File: config.mk
export PLATFORM = ihp-sg13g2
export DESIGN_NAME = dr_sync_sink
export DESIGN_NICKNAME = d
export VERILOG_FILES = /design/src/rtl/dr_sync_sink.sv
export SDC_FILE = /design/constraint.sdc
export NUM_CORES = 1
export LEC_CHECK = 0
export BUFFER_PORTS_ARGS = -buffer_cell sg13g2_buf_2
export CAP_MARGIN = 20
export CELL_PAD_IN_SITES_DETAIL_PLACEMENT = 0
export CELL_PAD_IN_SITES_GLOBAL_PLACEMENT = 1
export CORE_MARGIN = 20
export CORE_UTILIZATION = 53
export DETAILED_ROUTE_END_ITERATION = 12
export GPL_TIMING_DRIVEN = 0
export HOLD_SLACK_MARGIN = 0.05
export MAX_ROUTING_LAYER = Metal4
export PLACE_DENSITY = 0.88
export SYNTH_ARGS = -nofsm -noshare
export SYNTH_HDL_FRONTEND = slang
export SYNTH_SLANG_ARGS = --single-unit
File: constraint.sdc
create_clock -name clk -period 3.2 [get_ports clk]
set_clock_uncertainty 0.15 [all_clocks]
set_input_delay 0.16 -clock clk [delete_from_list [all_inputs] [get_ports clk]]
set_output_delay 0.16 -clock clk [all_outputs]
set_load 0.01 [all_outputs]
File: src/rtl/dr_sync_sink.sv
// Dual-rail 4-phase sink: synchronizes asynchronous dual-rail tokens into the clock domain,
// acknowledges them with a 4-phase handshake and queues the captured words in a small FIFO.
module dr_sync_sink #(
  parameter int WIDTH = 8,
  parameter int DEPTH = 4
) (
  input  logic               clk,
  input  logic               rst_n,
  input  logic [2*WIDTH-1:0] data_in,
  output logic               ack_ant,
  output logic [WIDTH-1:0]   out_data,
  output logic               out_valid,
  input  logic               out_ready,
  output logic               err
);

  localparam int AW = $clog2(DEPTH);

  typedef enum logic {
    WAIT_DATA = 1'b0,
    WAIT_NULL = 1'b1
  } state_t;

  logic [2*WIDTH-1:0] r_sync1;
  logic [2*WIDTH-1:0] r_sync2;
  logic [WIDTH-1:0]   w_true;
  logic [WIDTH-1:0]   w_false;
  logic               w_complete;
  logic               w_null;
  logic               w_illegal;

  state_t             r_state;
  state_t             w_state_next;
  logic               r_ack;
  logic               w_write;
  logic               r_err;

  logic [WIDTH-1:0]   r_mem [DEPTH];
  logic [AW-1:0]      r_wr_ptr;
  logic [AW-1:0]      r_rd_ptr;
  logic [AW:0]        r_count;
  logic               w_pop;
  logic               w_full;
  logic               w_wr_allowed;

  // Two-flop synchronizer on every rail; nothing below looks at raw data_in.
  // NOTE: sequential state always uses non-blocking (<=) so all flops update from pre-edge values.
  always_ff @(posedge clk or negedge rst_n) begin
    if (!rst_n) begin
      r_sync1 <= '0;
      r_sync2 <= '0;
    end else begin
      r_sync1 <= data_in;
      r_sync2 <= r_sync1;
    end
  end

  always_comb begin
    w_true  = '0;
    w_false = '0;
    for (int i = 0; i < WIDTH; i++) begin
      w_true[i]  = r_sync2[2*i+1];
      w_false[i] = r_sync2[2*i];
    end
  end

  assign w_complete = &(w_true ^ w_false);
  assign w_null     = ~|r_sync2;
  assign w_illegal  = |(w_true & w_false);

  assign out_valid    = (r_count != '0);
  assign w_pop        = out_valid & out_ready;
  assign w_full       = (r_count == (AW+1)'(DEPTH));
  assign w_wr_allowed = !w_full || w_pop;

  // NOTE: every output of a combinational block gets a default first so no latch is inferred.
  always_comb begin
    w_state_next = r_state;
    w_write      = 1'b0;
    case (r_state)
      WAIT_DATA: begin
        if (w_complete && w_wr_allowed) begin
          w_write      = 1'b1;
          w_state_next = WAIT_NULL;
        end
      end
      WAIT_NULL: begin
        if (w_null) begin
          w_state_next = WAIT_DATA;
        end
      end
      default: w_state_next = WAIT_DATA;
    endcase
  end

  always_ff @(posedge clk or negedge rst_n) begin
    if (!rst_n) begin
      r_state <= WAIT_DATA;
      r_ack   <= 1'b0;
      r_err   <= 1'b0;
    end else begin
      r_state <= w_state_next;
      r_ack   <= (w_state_next == WAIT_NULL);
      r_err   <= r_err | w_illegal;
    end
  end

  // NOTE: storage is reset so out_data never shows X, even with an empty FIFO.
  always_ff @(posedge clk or negedge rst_n) begin
    if (!rst_n) begin
      for (int i = 0; i < DEPTH; i++) begin
        r_mem[i] <= '0;
      end
      r_wr_ptr <= '0;
      r_rd_ptr <= '0;
      r_count  <= '0;
    end else begin
      if (w_write) begin
        r_mem[r_wr_ptr] <= w_true;
        r_wr_ptr        <= r_wr_ptr + AW'(1);
      end
      if (w_pop) begin
        r_rd_ptr <= r_rd_ptr + AW'(1);
      end
      case ({w_write, w_pop})
        2'b10:   r_count <= r_count + (AW+1)'(1);
        2'b01:   r_count <= r_count - (AW+1)'(1);
        default: r_count <= r_count;
      endcase
    end
  end

  assign ack_ant  = r_ack;
  assign out_data = r_mem[r_rd_ptr];
  assign err      = r_err;

endmodule

==> metrics.md, run 1 <==
| Metric | Value |
|---|---|
| Status | `finished with violations` |
| Violated checks | `fanout limit` |
| DIE WIDTH | `139 um` |
| Largest area contributor in the netlist | `dfrbpq_1` |
| Worst EP required | `3.26 ns` |
| Gr usage total | `8.29%` |
| H-tree Lvls | `4` |
| R2R depth | `6` |
| Crit path launch | `r_sync2[15]` |
| DIE HEIGHT | `between 100 and 150 um` |
| Worst R2R End | `r_mem[18]` |
| Setup TNS | `0 ns` |
| Root Buffer | `buf_4` |
| Vias | `1703` |
| Max-fanout violation count | `1` |
| Post-route insts no fill | `282` |
| Max-cap viol count | `0` |
| Die area | `approximately 19000 um2` |
| Fill cells | `369` |
| IO Pins | `30` |
| Starting DRT DRC Count | `80` |
| Post-Layout Inst Area | `approximately 6500 um2` |
| Rel. slew slack | `approximately 75%` |
| CP top delay family | `simple AND/OR/NAND/NOR gates` |
| Total power draw | `2.34 mW` |
| DRT Pass-1 Iters | `4` |
| Fraction of layout cells with a size suffix above 1 | `19.1%` |
| Worst path max stage delay | `0.51 ns` |
| RSZ-0062 raised after global routing | `false` |
| WP buf/inv | `2` |
| Tapcells | `0` |
| Hpwl dp | `just under 5000 um` |
| Syn. warnings | `1` |
| Antenna-violating nets left | `0` |
| Fin crit period | `2.00 ns` |
| Rows | `25` |
| CTS Buf Count | `17` |
| Initial core utilization | `a little under three fifths` |
| Post-synth cell types | `24` |
| R2r startpoint | `r_sync2[15]` |
| WHS | `between 0.05 and 0.06 ns` |
| Slowest CP cell | `nor4_2` |
| Worst setup path class | `reg2reg` |
| Period Utilization, post-route | `a little over three fifths` |
| Antenna diodes | `0` |
| Vias per cell | `6.04` |
| Synth top area share | `between 60% and 70%` |
| Clock transition at path regs | `0.03 ns` |
| Peak Freq | `500 MHz` |
| Fin nets | `296` |
| Area grow syn2layout | `25.6%` |
| Post-Syn Instances | `182` |
| Final setup margin | `1.20 ns` |
| First-pass GRT wire length | `between 10000 and 15000 um` |
| Hold Crit Start | `r_sync1[5]` |
| Worst Hold Class | `reg2reg` |
| Clock Latency Late Sink | `0.34 ns` |
| Clock sink count | `73` |
| Final Hold Vio Count | `0` |
| Type of origin of the critical path | `flip-flop` |
| Hold depth | `0` |
| Worst slew pin tran | `0.621 ns` |
| Critical-path cell list | `a22oi_1 > nand4_1 > buf_4 > buf_1 > nor4_2 > mux2_1` |
| Vias in the first global route | `between 1500 and 2000` |
| Synth Cell Area | `5170 um2` |
| Final setup fails | `0` |
| CORE AREA | `9300 um2` |
| Placer Congestion | `0.620` |
| Setup Buffers After CTS | `0` |
| CP max FO | `8` |
| Pwr Density | `361 nW/um2` |
| Max Slew Vio Count | `0` |
| Largest net degree at the start of global routing | `17` |
| Worst path depth | `6` |
| CP arrival | `2.06 ns` |
| Final design utilization | `69.8%` |
| Worst R2R Setup Slack | `1.20 ns` |
| Setup WS pre-CTS | `1.20 ns` |
| Syn Nets | `roughly 200` |
| Sequential area share after synthesis | `69.2%` |
| TritonCTS clock tree | `built` |
| Residual DRC | `0` |
| Dpl cells | `226` |
| Routed wire length | `7700 um` |
| Leak Pwr | `231 nW` |
| Placed Area | `5540 um2` |
| Post-synthesis register bit count | `73` |
| Peak VDD IR | `2.97 mV` |
| Average wire per standard cell | `between 20 and 30 um` |
| Total congestion overflow | `0` |
| Syn Area/Cell | `28.4 um2` |
| Clock Path Buffers | `2` |
| Critical Path End | `r_mem[18]` |
| Largest cells by area after synthesis | `dfrbpq_1 69%, mux2_1 11%, mux4_1 5.9%` |
| Port buffer count | `29` |
| Initial antenna violation count | `0` |
| Setup crit end kind | `flip-flop` |
==> logic make-up (layout without fill, tap and decap cells) <==
group           count (synthesis)  count (layout)  synth area share (%)
flops                          73              73                  69.2
mux                            40              40                  17.1
buf+inv                        12             112                  1.68
simple gates                   40              40                  8.07
compound gates                 12              12                  2.52
xor+xnor                        5               5                  1.40
==> worst register-to-register path: cells and delay by family (launching register included) <==
family / cells / stage delay, ns
flip-flops: 1 / 0.23
AND/OR/NAND/NOR: 2 / 0.79
buffers and inverters: 2 / 0.31
AO/OA/AOI/OAI: 1 / 0.13
multiplexers: 1 / 0.27
==> cell usage in the layout (no fill, tap or decap) <==
cell type,n
nand3_1,2
xnor2_1,5
inv_1,15
nand2_1,5
nor2_1,11
and3_1,1
and2_1,3
buf_2,29
a21oi_1,3
a21o_1,1
nor4_2,5
and4_1,1
nand4_1,2
a221oi_1,2
o21ai_1,2
or2_2,1
buf_1,17
a22oi_1,4
buf_4,3
dfrbpq_1,73
buf_8,16
mux4_1,8
nor2b_1,1
nor4_1,3
mux2_1,32
dlygate4sd3_1,32
nor3_1,5
==> synthesized netlist by cell type <==
cell and number:
a21o_1 1, nor3_1 5, nor2b_1 1, a21oi_1 3, nor2_1 11, a221oi_1 2, and4_1 1, mux2_1 32
or2_2 1, nor4_2 5, dfrbpq_1 73, nand3_1 2, a22oi_1 4, buf_1 2, nand4_1 2, o21ai_1 2
and3_1 1, buf_4 2, nand2_1 5, inv_1 8, and2_1 3, mux4_1 8, xnor2_1 5, nor4_1 3
==> sequential cells by signal, summed over array words and instances, names as in the netlist <==
register / count
r_count: 3
ack_ant: 1
r_mem: 32
r_wr_ptr: 2
err: 1
r_sync2: 16
r_rd_ptr: 2
r_sync1: 16
==> what timing repair did <==
item                      in CTS  in global routing
gates resized for setup        0                  0
hold buffers                  32                  0
hold endpoints to repair      36                  0
==> routing by layer <==
layer   wire [um]  global-route usage (%)
Metal3       3280                    8.49
Metal2       4320                    16.2
Metal5          0                       -
Metal4        107                  0.0725
==> power breakdown <==
group / total (mW) / internal, mW / switching [mW]
combinational: 0.326 / 0.208 / 0.119
clock: 0.619 / 0.383 / 0.236
sequential: 1.40 / 1.36 / 0.0418
total: 2.34 / 1.95 / 0.396
==> final cells by class <==
class | instances | area, um2 | area share, %
sequential | 73 | 3580 | 55.1
inverter | 8 | 43.5 | 0.671
buffer | 4 | 43.5 | 0.671
multi-input combinational | 97 | 1510 | 23.2
clock inverter | 7 | 38.1 | 0.587
clock buffer | 17 | 392 | 6.04
timing repair buffer | 76 | 894 | 13.8
==> worst min path at each step <==
stage | endpoint | slack, ns
3_5_place_dp | r_sync2[0] | 0.03
4_1_cts | r_sync2[5] | 0.05
3_3_place_gp | r_sync2[4] | 0.03
6_report | r_sync2[5] | 0.05
5_1_grt | r_sync2[8] | 0.06
2_1_floorplan | r_sync2[0] | 0.03
(Power assumes the default switching activity.)
==> inputs of run 2 (changes only) <==
- CORE_UTILIZATION: 53 -> 49
- PLACE_DENSITY: 0.88 -> 0.82
- clock period: 3.2 -> 1.9 ns (I/O delays scaled with it)
==> metrics.md, run 2 (synthesis results as in run 1) <==
| Metric | Value |
|---|---|
| Most common cell after layout, fill and taps aside | `dfrbpq_1` |
| Port buffer count | `29 (unchanged)` |
| Worst R2R Setup Slack | `0.14 ns (-1.06 ns)` |
| Largest net degree at the start of global routing | `17 (unchanged)` |
| Worst path max stage delay | `0.46 ns (-0.05 ns)` |
| Residual DRC | `0 (unchanged)` |
| Tapcells | `0 (unchanged)` |
| Period Utilization, post-route | `92.7% (+30 points)` |
| Worst path depth | `6 (unchanged)` |
| Routed wire length | `8410 um (+9.2%)` |
| Leak Pwr | `271 nW (+17%)` |
| Final setup margin | `0.139 ns (-1.06 ns)` |
| IO Pins | `30 (unchanged)` |
| Worst R2R End | `r_mem[4]` |
| Clock transition at path regs | `0.03 ns (about the same)` |
| Top cell by count, worst path | `nor4_2` |
| Starting DRT DRC Count | `110 (+38%)` |
| Total congestion overflow | `0 (unchanged)` |
| Max reg flops | `32 (unchanged)` |
| Rel. slew slack | `76.6% (+1.4 points)` |
| CORE AREA | `10000 um2 (+8.1%)` |
| Max-cap viol count | `0 (unchanged)` |
| Gr usage total | `8.40% (+0.11 points)` |
| Vias in the first global route | `1853 (+6.2%)` |
| CP arrival | `1.82 ns (-0.24 ns)` |
| Critical Path End | `r_mem[4]` |
| R2r startpoint | `r_sync2[13]` |
| Pwr Density | `597 nW/um2 (+66%)` |
| Final design utilization | `66.4% (-3.5 points)` |
| Initial antenna violation count | `0 (unchanged)` |
| DIE WIDTH | `143 um (+2.8%)` |
| Final Hold Vio Count | `0 (unchanged)` |
| Post-route insts no fill | `292 (+3.5%)` |
| Initial core utilization | `51.4% (-4.1 points)` |
| WHS | `0.0651 ns (+0.0148 ns)` |
| Vias per cell | `6.04 (about the same)` |
| DRT Pass-1 Iters | `4 (unchanged)` |
| Antenna diodes | `0 (unchanged)` |
| Worst EP required | `1.96 ns (-1.30 ns)` |
| Worst slew pin tran | `0.587 ns (-0.0339 ns)` |
| Antenna-violating nets left | `0 (unchanged)` |
| CTS Buf Count | `17 (unchanged)` |
| Violated checks | `fanout limit` |
| Crit path launch | `r_sync2[13]` |
| Clock Latency Late Sink | `0.34 ns (about the same)` |
| Area grow syn2layout | `29.0%` |
| Fin crit period | `1.76 ns (-0.240 ns)` |
| WP buf/inv | `1 (-1)` |
| Final setup fails | `0 (unchanged)` |
| Clock Path Buffers | `2 (unchanged)` |
| Hpwl dp | `5120 um (+5.3%)` |
| Resized cells post-CTS | `0 (unchanged)` |
| Max-fanout violation count | `1 (unchanged)` |
| Critical-path cell list | `nor2_1 > nor4_2 > nand3_1 > buf_4 > nor4_2 > mux2_1` |
| R2R depth | `6 (unchanged)` |
| Setup WS pre-CTS | `-0.117 ns (-1.32 ns)` |
| Fin nets | `306 (+3.4%)` |
| Total power draw | `3.98 mW (+70%)` |
| Fraction of layout cells with a size suffix above 1 | `19.5% (+0.37 points)` |
| Commonest non-fill, non-tap cells in the layout | `73 x dfrbpq_1, 38 x dlygate4sd3_1, 32 x mux2_1` |
| Max Slew Vio Count | `0 (unchanged)` |
| Average wire per standard cell | `28.8 um (+5.5%)` |
| CP top delay family | `simple AND/OR/NAND/NOR gates` |
| Type of origin of the critical path | `flip-flop` |
| Worst Hold Class | `reg2reg` |
| Peak VDD IR | `6.35 mV (+110%)` |
| TritonCTS clock tree | `built` |
| Setup crit end kind | `flip-flop` |
| RSZ-0062 raised after global routing | `false` |
| H-tree Lvls | `4 (unchanged)` |
| CP max FO | `8 (unchanged)` |
| Clock sink count | `73 (unchanged)` |
| Placer Congestion | `0.621 (+0.23%)` |
| Slowest CP cell | `nor4_2` |
| Rows | `26 (+4.0%)` |
| First-pass GRT wire length | `12900 um (+7.1%)` |
| Status | `finished with violations` |
| Peak Freq | `568 MHz (+14%)` |
| DIE HEIGHT | `143 um (+2.8%)` |
| Worst setup path class | `reg2reg` |
| Die area | `20400 um2 (+5.8%)` |
| Dpl cells | `227 (+0.44%)` |
| Vias | `1763 (+3.5%)` |
| Top flop regs | `r_mem: 32 flops, r_sync1: 16 flops, r_sync2: 16 flops` |
| Root Buffer | `buf_4` |
| Largest reg by FF count | `r_mem` |
==> run 2: worst min-delay path by stage <==
stage,cells past startpoint,endpoint,startpoint
after floorplan,0,r_sync1[0],data_in[0]
after global placement,0,r_sync2[9],r_sync1[9]
after detailed placement,0,r_sync2[4],r_sync1[4]
after CTS,0,r_sync2[9],r_sync1[9]
after global routing,2,r_sync1[7],data_in[7]
final,0,r_sync2[10],r_sync1[10]
==> run 2: layout make-up <==
| cell class | count | area [um2] |
|---|---|---|
| sequential | 73 | 3580 |
| fill | 420 | 3380 |
| multi-input combinational | 97 | 1510 |
| timing repair buffer | 86 | 1070 |
| clock buffer | 17 | 392 |
| buffer | 4 | 43.5 |
| inverter | 8 | 43.5 |
| clock inverter | 7 | 38.1 |
==> run 2: where the power goes <==
part,switching (mW),total [mW],internal [mW]
combinational,0.210,0.568,0.358
sequential,0.0717,2.35,2.28
clock,0.416,1.06,0.645
==> run 2: timing repair <==
action	in CTS	in global routing
hold buffers	30	8
endpoints found under the setup margin	16	8
setup buffers	2	1
gates cloned	0	0
pin swaps	2	1
endpoints found under the hold margin	34	8
==> run 2: per-stage QoR <==
step           TNS (ns)  instance area [um2]
3_3_place_gp          0                 5430
4_1_cts               0                 6520
2_1_floorplan         0                 5170
3_5_place_dp      -1.37                 5550
6_report              0                 6670
5_1_grt               0                 6670
==> run 2: per-layer routing <==
layer,track usage (%),wire length (um),vias to the layer above
Metal1,-,-,948
Metal2,16.3,4960,793
Metal3,8.78,3380,22
Metal4,0,70,0
Metal5,-,0,-
==> inputs of run 3 (changes only) <==
- CORE_UTILIZATION: 49 -> 40
- PLACE_DENSITY: 0.82 -> 0.69
==> metrics.md, run 3 (synthesis results as in run 1) <==
| Metric | Value |
|---|---|
| Status | `finished with violations` |
| Violated checks | `fanout limit` |
| Residual DRC | `0 (unchanged)` |
| Setup crit end kind | `flip-flop` |
| Final Hold Vio Count | `0 (unchanged)` |
| H-tree Lvls | `4 (unchanged)` |
| Final setup fails | `0 (unchanged)` |
| Tapcells | `0 (unchanged)` |
| Peak Freq | `574 MHz (+1.1%)` |
| Fraction of layout cells with a size suffix above 1 | `19.5% (unchanged)` |
| Routed wire length | `7900 um (-6.1%)` |
| Setup TNS | `0 ns (unchanged)` |
| Max-cap viol count | `0 (unchanged)` |
| Placer Congestion | `0.622 (+0.21%)` |
| First-pass GRT wire length | `12100 um (-6.1%)` |
| Worst Hold Class | `reg2reg` |
| Area of the multi-input gates | `1510 um2 (unchanged)` |
| Worst path max stage delay | `0.43 ns (-0.03 ns)` |
| Type of origin of the critical path | `flip-flop` |
| Die area | `23600 um2 (+16%)` |
| Gr usage total | `6.61% (-1.8 points)` |
| Root Buffer | `buf_4` |
| Resized cells post-CTS | `0 (unchanged)` |
| Worst setup path class | `reg2reg` |
| CP arrival | `1.80 ns (-0.02 ns)` |
| Critical-path cell list | `nor2_1 > a221oi_1 > nand3_1 > buf_4 > nor4_2 > mux2_1` |
| Final setup margin | `0.158 ns (+0.0191 ns)` |
| Post-route insts no fill | `292 (unchanged)` |
| DRT Pass-1 Iters | `4 (unchanged)` |
| Largest reg by FF count | `r_mem` |
| Dpl cells | `227 (unchanged)` |
| WP buf/inv | `1 (unchanged)` |
| Largest net degree at the start of global routing | `17 (unchanged)` |
| Initial core utilization | `41.6% (-9.8 points)` |
| Peak VDD IR | `4.13 mV (-35%)` |
| IO Pins | `30 (unchanged)` |
| Max Slew Vio Count | `0 (unchanged)` |
| Clock Path Buffers | `2 (unchanged)` |
| CORE AREA | `12400 um2 (+24%)` |
| Vias | `1722 (-2.3%)` |
| Worst slew pin tran | `0.542 ns (-0.0443 ns)` |
| Vias in the first global route | `1840 (-0.70%)` |
| Total congestion overflow | `0 (unchanged)` |
| Area grow syn2layout | `29.0% (unchanged)` |
| DIE HEIGHT | `154 um (+7.7%)` |
| Clock Latency Late Sink | `0.33 ns (about the same)` |
| Fill cells | `632 (+50%)` |
| Antenna-violating nets left | `0 (unchanged)` |
| RSZ-0062 raised after global routing | `false` |
| Leak Pwr | `413 nW (+53%)` |
| Rel. slew slack | `78.4% (+1.8 points)` |
| Port buffer count | `29 (unchanged)` |
| Pwr Density | `592 nW/um2 (-0.80%)` |
| Top flop regs | `r_mem: 32 flops, r_sync1: 16 flops, r_sync2: 16 flops` |
| Vias per cell | `5.90 (-2.3%)` |
| Clock transition at path regs | `0.03 ns (about the same)` |
| Worst EP required | `1.96 ns (about the same)` |
| DIE WIDTH | `154 um (+7.7%)` |
| Max-fanout violation count | `1 (unchanged)` |
| TritonCTS clock tree | `built` |
| CTS Buf Count | `17 (unchanged)` |
| CP max FO | `8 (unchanged)` |
| Fin nets | `306 (unchanged)` |
| Hpwl dp | `5140 um (+0.42%)` |
| Rows | `29 (+12%)` |
| Average wire per standard cell | `27.1 um (-6.1%)` |
| Initial antenna violation count | `0 (unchanged)` |
| Storage element area | `3580 um2 (unchanged)` |
| Slowest CP cell | `nor4_2` |
| Period Utilization, post-route | `91.7% (-1.0 points)` |
| Setup WS pre-CTS | `-0.159 ns (-0.0413 ns)` |
| Antenna diodes | `0 (unchanged)` |
| Clock sink count | `73 (unchanged)` |
| Fin crit period | `1.74 ns (-0.0191 ns)` |
| Starting DRT DRC Count | `91 (-17%)` |
| Max reg flops | `32 (unchanged)` |
| CP top delay family | `simple AND/OR/NAND/NOR gates` |
| Commonest non-fill, non-tap cells in the layout | `73 x dfrbpq_1, 38 x dlygate4sd3_1, 32 x mux2_1` |
| Most common cell after layout, fill and taps aside | `dfrbpq_1` |
| Total power draw | `3.95 mW (-0.80%)` |
run 3: cell counts in the layout (fill, tap and decap cells not counted):
Identical to the previous run, type by type.
run 3: worst paths after layout:
kind,to,from,slack (ns),cells after the start
min,r_sync2[15],r_sync1[15],0.05,0
max in group asynchronous,r_sync1[3],rst_n,1.13,4
max,r_mem[5],r_count[0],0.16,6
max reg2reg,r_mem[5],r_count[0],0.16,6
min reg2reg,r_sync2[15],r_sync1[15],0.05,0
min in group asynchronous,r_mem[27],rst_n,0.09,3
run 3: per-stage QoR:
step	util, %	area, um2	hold slack (ns)
finish	53.7	6670	0.0492
global route	53.7	6670	0.0508
global placement	43.7	5430	0.0345
CTS	52.6	6530	0.0525
detailed placement	44.7	5550	0.0342
floorplan	-	5170	-0.0228
run 3: power breakdown:
part	internal [mW]	switching [mW]	total (mW)
Combinational	0.358	0.207	0.566
Clock	0.644	0.389	1.03
Sequential	2.28	0.0691	2.35
run 3: repair_timing:
item                                   4_1_cts  5_1_grt
hold buffers                                31        7
endpoints found under the hold margin       35        7
pin swaps                                    2        1
cloned                                       0        0
setup endpoints to repair                   16        8
setup buffers                                2        1
run 3: cell type report:
type                       count  share of cell area, %
clock buffer                  17                   5.88
buffer                         4                  0.653
clock inverter                 7                  0.571
inverter                       8                  0.653
multi-input combinational     97                   22.6
sequential                    73                   53.6
timing repair buffer          86                   16.1
run 3: routing by layer:
layer	vias to the layer above	wire (um)	global-route usage, %
Metal1	943	-	-
Metal2	763	4260	11.8
Metal3	16	3590	7.68
Metal4	0	44	0
Metal5	-	0	-
